--- src/rtl/rca32_full_adder.sv ---
// One-bit full adder cell used as a link of the ripple-carry chain.
// Ports: a, b, cin (inputs); sum, cout (outputs).
module rca32_full_adder (
    input  logic a,
    input  logic b,
    input  logic cin,
    output logic sum,
    output logic cout
);

    assign sum  = a ^ b ^ cin;
    assign cout = (a & b) | (a & cin) | (b & cin);

endmodule

--- src/rtl/rca32_adder.sv ---
// WIDTH-bit ripple-carry adder with one registered output stage.
// Ports: clk, rst_n (async active-low), a, b, carryInput (inputs);
//        sum, carryOutput (registered outputs, {carryOutput,sum} = a+b+cin).
module rca32_adder #(
    parameter int WIDTH = 32
) (
    input  logic             clk,
    input  logic             rst_n,
    input  logic [WIDTH-1:0] a,
    input  logic [WIDTH-1:0] b,
    input  logic             carryInput,
    output logic [WIDTH-1:0] sum,
    output logic             carryOutput
);

    // carry[i] is the carry into bit i; carry[WIDTH] leaves the MSB
    logic [WIDTH:0]   carry;
    logic [WIDTH-1:0] sum_comb;

    assign carry[0] = carryInput;

    for (genvar i = 0; i < WIDTH; i++) begin : g_chain
        rca32_full_adder u_fa (
            .a    (a[i]),
            .b    (b[i]),
            .cin  (carry[i]),
            .sum  (sum_comb[i]),
            .cout (carry[i+1])
        );
    end

    always_ff @(posedge clk or negedge rst_n) begin
        if (!rst_n) begin
            sum         <= '0;
            carryOutput <= 1'b0;
        end else begin
            sum         <= sum_comb;
            carryOutput <= carry[WIDTH];
        end
    end

endmodule

--- config.mk ---
export PLATFORM = ihp-sg13g2
export DESIGN_NAME = rca32_adder
export DESIGN_NICKNAME = d
export VERILOG_FILES = /design/src/rtl/rca32_full_adder.sv /design/src/rtl/rca32_adder.sv
export SDC_FILE = /design/constraint.sdc
export NUM_CORES = 1
export LEC_CHECK = 0
export BUFFER_PORTS_ARGS = -buffer_cell sg13g2_buf_2
export CAP_MARGIN = 20
export CORE_MARGIN = 25
export CORE_UTILIZATION = 52
export CTS_CLUSTER_DIAMETER = 120
export CTS_CLUSTER_SIZE = 7
export DETAILED_ROUTE_END_ITERATION = 10
export GPL_TIMING_DRIVEN = 0
export MAX_ROUTING_LAYER = Metal4
export PLACE_DENSITY = 0.82
export SYNTH_ARGS = -nofsm -noshare
export SYNTH_HDL_FRONTEND = slang
export SYNTH_SLANG_ARGS = --single-unit
--- constraint.sdc ---
create_clock -name clk -period 2.5 [get_ports clk]
set_input_delay 0.125 -clock clk [delete_from_list [all_inputs] [get_ports clk]]
set_output_delay 0.125 -clock clk [all_outputs]
set_load 0.02 [all_outputs]
==> flow_summary.yaml, run 1 <==
outcome:
  outcome: "finished clean"
yosys:
  ys.flop_type: "dfrbpq_1"
  ys_ff_latch: 33
  netlist_area_mm2: 0.004556
  postSynthCellCount: 314
  ys_seq_area_share_pct: 35.49
  synthesis.nets: 381
  synth.distinct_cells: 29
  avgSynthCellArea_um2: 14.51
  yosys_warnings: 1
cts:
  post-cts-setup-buffers: 0
  post_cts_resized: 0
  ctsRootBufferMaster: "buf_4"
  cts_max_level: 3
  cts_buffers: 9
  clk_pin_slew_worst_paths_ns: 0.04
  tritoncts: "built"
  holdBufCountCts: 0
  cts.path.max_buffers: 2
  clock_sinks: 33
timing:
  worst_slew_pin_slew_ns: 0.2879
  finalHoldViolCount: 0
  setup_viol: 0
  fmax_ghz: 0.4548
  max_slew_margin_pct: 88.52
  min_period_ns: 2.199
  timing.hold.ws_ns: 0.06073
  period_share_pct: 87.96
  finalWorstSetupSlack_ns: 0.3011
  setup_tns_ns: 0
  drv_fanout: 0
  rsz0062_at_grt: "false"
  slew_viol_final: 0
grt:
  grt_pass1_vias: 2409
  grt_overflow: 0
  grt_max_degree: 9
  grt_pass1_wl_mm: 15.66
  grt_usage_pct: 9.692
  antenna_found_initial: 0
floorplanning:
  die_h_um: 143.6
  start_util_pct: 53.93
  rows: 24
  die-area_mm2: 0.02062
  fp.dieW_um: 143.6
  io_pins: 100
  design.core.area_mm2: 0.008448
  tapCellCount: 0
finish:
  area_growth_pct: 24.01
  layout-drive-gt1-share_pct: 26.10
  layout_commonest_cell: "buf_2"
  nNetsFinal: 495
  fin_cells: 433
  diodes: 0
  mostFrequentLayoutCells: "buf_2 (98), xnor2_1 (50), nor2_1 (43), dfrbpq_1 (33), o21ai_1 (28)"
placed_design:
  post-place-cells: 417
  gp_congestion: 0.6381
  dpl.hpwl_mm: 8.714
  io_buffers: 98
  place_ws_ns: 0.1104
worst_setup_path:
  endpoint_kind: "flop"
  cp.arrival_ns: 2.30
  start_kind: "input port"
  cp.required_ns: 2.60
  endpoint: "carryOutput$_DFF_PN0_"
  setup.worst_path.class: "input port to flop"
  crit_fanout: 6
  timing.critical_path.from: "a[8]"
power_and_ir_drop:
  power.density_mw_per_mm2: 279.9
  ir_drop_v: 0.001373
  leakage_nw: 210.8
routing:
  ant_nets: 0
  wl_mm: 10.49
  drt_iter0_drc: 147
  vias_per_cell: 5.707
  vias: 2471
  drt-pass1-iter-count: 4
  wl_per_cell_um: 24.22
  drcViolationCount: 0
job:
  cap_viol_max_count: 0
min_path:
  hp-start: "a[0]"
  holdCritPathClass: "input port to flop"
## per-stage QoR
| step | util [%] | area (µm²) | total power, mW |
|---|---|---|---|
| after detailed placement | 64.88 | 5481 | 1.320 |
| after global routing | 66.88 | 5650 | 1.671 |
| after floorplan | - | 4556 | 1.121 |
| after CTS | 66.88 | 5650 | 1.602 |
| after global placement | 64.45 | 5445 | 1.306 |
| final | 66.88 | 5650 | 1.582 |
## worst max-delay path, cell delays in order
cell and delay, ns:
buf_2 0.09, nor2_2 0.04, or3_1 0.16, or4_1 0.21, o21ai_1 0.17, or3_1 0.15
nand4_1 0.19, o21ai_1 0.09, nand3_1 0.17, o21ai_1 0.18, nand4_1 0.22, a221oi_1 0.29
nor4_1 0.11, nor3_1 0.10
## sequential cells by signal, summed over array words and instances (netlist names)
name and cells:
sum 32, carryOutput 1
## cell usage after synthesis, drive strengths merged, types with 9 or more instances
cell type	count	share of area (%)
o21ai	28	5.6
nor3	12	2.5
xor2	14	4.5
a21oi	18	3.8
nand3	9	1.8
inv	9	1.1
a21o	9	2.5
nand2	21	3.3
and2	12	2.4
dfrbpq	33	35
xnor2	50	16
a22oi	10	2.4
nor2	44	7.1
## worst min path at each step
stage | end | slack [ns] | depth (start not counted)
2_1_floorplan | sum[0]$_DFF_PN0_ | 0.21 | 1
3_3_place_gp | sum[0]$_DFF_PN0_ | 0.29 | 2
3_5_place_dp | sum[0]$_DFF_PN0_ | 0.30 | 2
4_1_cts | sum[0]$_DFF_PN0_ | 0.05 | 2
5_1_grt | sum[0]$_DFF_PN0_ | 0.04 | 2
6_report | sum[0]$_DFF_PN0_ | 0.06 | 2
## power by group
group | total (mW) | switching (mW) | internal (mW)
registers | 0.864 | 0.0156 | 0.849
clock network | 0.274 | 0.133 | 0.140
logic | 0.444 | 0.255 | 0.189
total | 1.58 | 0.404 | 1.18
## cells by family after synthesis
logic type	synth area share (%)
compound gates	16.52
xor+xnor	20.39
simple gates	26.21
buf+inv	1.394
flops	35.49
## area by class of cell
cell class,instances,area [µm²]
flip-flops and latches,33,1617
multi-input cells,271,2876
fillers,421,2798
plain buffers,1,14.52
inverters,9,48.99
clock buffers,9,130.6
clock inverters,7,38.10
repair buffers,103,925.3
## routing by layer
metal	wire (µm)	global-route usage, %	up-vias	share of wire, %
Metal5	0	-	-	0
Metal4	223	0	0	2.1
Metal3	4296	10.19	52	41
Metal2	5967	18.73	1057	57
Metal1	-	-	1362	-
Power figures use the tool's default switching activity.
==> run 2, diff against run 1 <==
--- a/config.mk
+++ b/config.mk
@@ -8,7 +8,7 @@
 export BUFFER_PORTS_ARGS = -buffer_cell sg13g2_buf_2
 export CAP_MARGIN = 20
 export CORE_MARGIN = 25
-export CORE_UTILIZATION = 52
+export CORE_UTILIZATION = 48
 export CTS_CLUSTER_DIAMETER = 120
 export CTS_CLUSTER_SIZE = 7
 export DETAILED_ROUTE_END_ITERATION = 10
@@ -17,4 +17,5 @@
 export PLACE_DENSITY = 0.82
 export SYNTH_ARGS = -nofsm -noshare
 export SYNTH_HDL_FRONTEND = slang
+export SYNTH_HIERARCHICAL = 1
 export SYNTH_SLANG_ARGS = --single-unit
==> flow_summary.yaml, run 2 <==
outcome:
  outcome: "finished with violations"
  violations: "setup timing"
yosys:
  synthesis.nets: 260
  synth_comb_area_leader: "XOR/XNOR gates"
  synth_xor_area_share_pct: 28.15
  yosys-top-cells-area: "dfrbpq_1 (49%), xnor2_1 (28%), nor2_1 (14%), a21oi_1 (8.8%)"
  netlist_area_mm2: 0.003300
  postSynthCellCount: 193
  yosys_warnings: 35
  synth_common_cells: "nor2_1 (64), xnor2_1 (64), dfrbpq_1 (33), a21oi_1 (32)"
  ys.flop_type: "dfrbpq_1"
  ys_seq_area_share_pct: 48.98
  synth-compound-area-share_pct: 8.796
  synth.distinct_cells: 4
  ys_ff_latch: 33
  synthMuxAreaShare_pct: 0
  synth-simple-area-share_pct: 14.07
  avgSynthCellArea_um2: 17.10
  yosys.area.top_type: "dfrbpq_1"
  yosysTopAreaCellShare_pct: 48.98
cts:
  tritoncts: "built"
  cts_max_level: 3
  clk_pin_slew_worst_paths_ns: 0.04
  cts_buffers: 9
  cts.path.max_buffers: 2
  clock_sinks: 33
  ctsRootBufferMaster: "buf_4"
floorplanning:
  start_util_pct: 50.65
  fp.dieW_um: 132.9
  die_h_um: 132.9
  die-area_mm2: 0.01767
  tapCellCount: 0
  io_pins: 100
  rows: 21
  design.core.area_mm2: 0.006516
timing:
  timing.hold.ws_ns: 0.06028
  slew_viol_final: 0
  rsz0062_at_grt: "true"
  finalHoldViolCount: 0
  drv_fanout: 0
  min_period_ns: 5.296
  fmax_ghz: 0.1888
  worst_slew_pin_slew_ns: 0.2316
  setup_viol: 19
  finalWorstSetupSlack_ns: -2.796
  period_share_pct: 211.8
  max_slew_margin_pct: 90.77
finish:
  area_growth_pct: 58.33
  layout-drive-gt1-share_pct: 45.57
  diodes: 0
  nNetsFinal: 446
  final_util_pct: 80.20
  fin_area_mm2: 0.005225
  top_register: "sum"
  largest_reg_flops: 32
  fill_cells: 260
  layout_commonest_cell: "buf_2"
  top_regs: "sum: 32 flops, carryOutput: 1 flops"
  mostFrequentLayoutCells: "buf_2 (102), buf_1 (72), xnor2_1 (64), dfrbpq_1 (33)"
worst_setup_path:
  critPathTopFamily: "simple AND/OR/NAND/NOR gates"
  critPathMostFrequentCell: "nor2_2"
  start_kind: "input port"
  crit_fanout: 3
  cp_num_buf_inv: 2
  setup.worst_path.class: "input port to flop"
  endpoint_kind: "flop"
  timing.critical_path.from: "b[0]"
  cp.required_ns: 2.59
  cp_slowest_cell: "nor2_2"
  cp.arrival_ns: 5.38
  critical_path.max_stage_delay_ns: 0.13
routing:
  drcViolationCount: 0
  wl_metal3_mm: 3.278
  vias: 1834
  wl_per_cell_um: 24.24
  metal2Wirelength_mm: 5.367
  wl_mm: 9.307
  wl_metal4_um: 661
  drt-pass1-iter-count: 4
  ant_nets: 0
  vias_per_cell: 4.776
  drt_iter0_drc: 52
grt:
  antenna_found_initial: 0
  grt_overflow: 0
  grt_pass1_wl_mm: 13.57
  grt_max_degree: 9
  grt_pass1_vias: 1996
  grt_usage_pct: 10.05
min_path:
  hp-start: "a[9]"
  holdPathEnd: "sum[9]$_DFF_PN0_"
  holdCritPathClass: "input port to flop"
  hold_depth: 2
placed_design:
  dpl.hpwl_mm: 6.383
  gp_congestion: 0.6810
  io_buffers: 99
  place_ws_ns: -3.155
  dpl-instance-area_mm2: 0.004516
power_and_ir_drop:
  ir_drop_v: 0.001627
  leakage_nw: 123.4
  power.density_mw_per_mm2: 298.2
  p_total_mw: 1.558
job:
  cap_viol_max_count: 0
-- run 2: cell count changes after synthesis, moves of 8 or more --
| cell | previous run | this run |
|---|---|---|
| a21o_1 | 9 | 0 |
| a21oi_1 | 16 | 32 |
| a22oi_1 | 10 | 0 |
| and2_1 | 12 | 0 |
| inv_1 | 9 | 0 |
| nand2_1 | 21 | 0 |
| nand3_1 | 9 | 0 |
| nand4_1 | 8 | 0 |
| nor2_1 | 43 | 64 |
| nor3_1 | 11 | 0 |
| o21ai_1 | 28 | 0 |
| xnor2_1 | 50 | 64 |
| xor2_1 | 14 | 0 |
-- run 2: cells by family (layout without fill, tap and decap cells) --
group	count (synthesis)	after routing
xor gates and xnor gates	64	64
and+or+nand+nor	64	64
DFF	33	33
AOI/OAI and AO/OA	32	32
buffers and inverters	0	191
-- run 2: how the worst max path moves through the flow --
stage / end / slack, ns / cells after the start
CTS: sum[31]$_DFF_PN0_ / -2.80 / 65
detailed placement: sum[31]$_DFF_PN0_ / -3.16 / 65
global route: sum[31]$_DFF_PN0_ / -3.42 / 66
global placement: sum[31]$_DFF_PN0_ / -2.96 / 65
finish: sum[31]$_DFF_PN0_ / -2.80 / 66
floorplan: sum[31]$_DFF_PN0_ / -2.54 / 64
-- run 2: layout make-up --
type	instances	area (µm²)	share of cell area, %
clock buffers	9	130.6	2.500
clock inverters	7	38.10	0.7292
multi-input cells	160	1969	37.67
flip-flops and latches	33	1617	30.94
repair buffers	175	1471	28.16
-- run 2: through the flow --
stage	setup TNS, ns	std cells
3_3_place_gp	-32.19	292
4_1_cts	-31.99	380
6_report	-32.85	384
3_5_place_dp	-34.96	297
2_1_floorplan	-25.63	193
5_1_grt	-42.20	384
-- run 2: what timing repair did --
action / in CTS / in global routing
endpoints found under the setup margin: 19 / 21
setup buffers: 67 / 16
hold buffers: 0 / 0
pin swaps: 31 / 32
resized for setup: 0 / 7
-- run 2: power by group --
group | total, mW | switching (mW) | internal, mW
clock | 0.272 | 0.132 | 0.140
combinational | 0.436 | 0.236 | 0.201
sequential | 0.849 | 0.0155 | 0.834
total | 1.56 | 0.383 | 1.17
-- run 2: routing by layer --
layer   part of all wire, %  up-vias  track usage [%]
Metal5                    0        -                -
Metal4                  7.1        0            1.410
Metal3                   35       49            9.392
Metal2                   58      762            19.56
Metal1                    -     1023                -
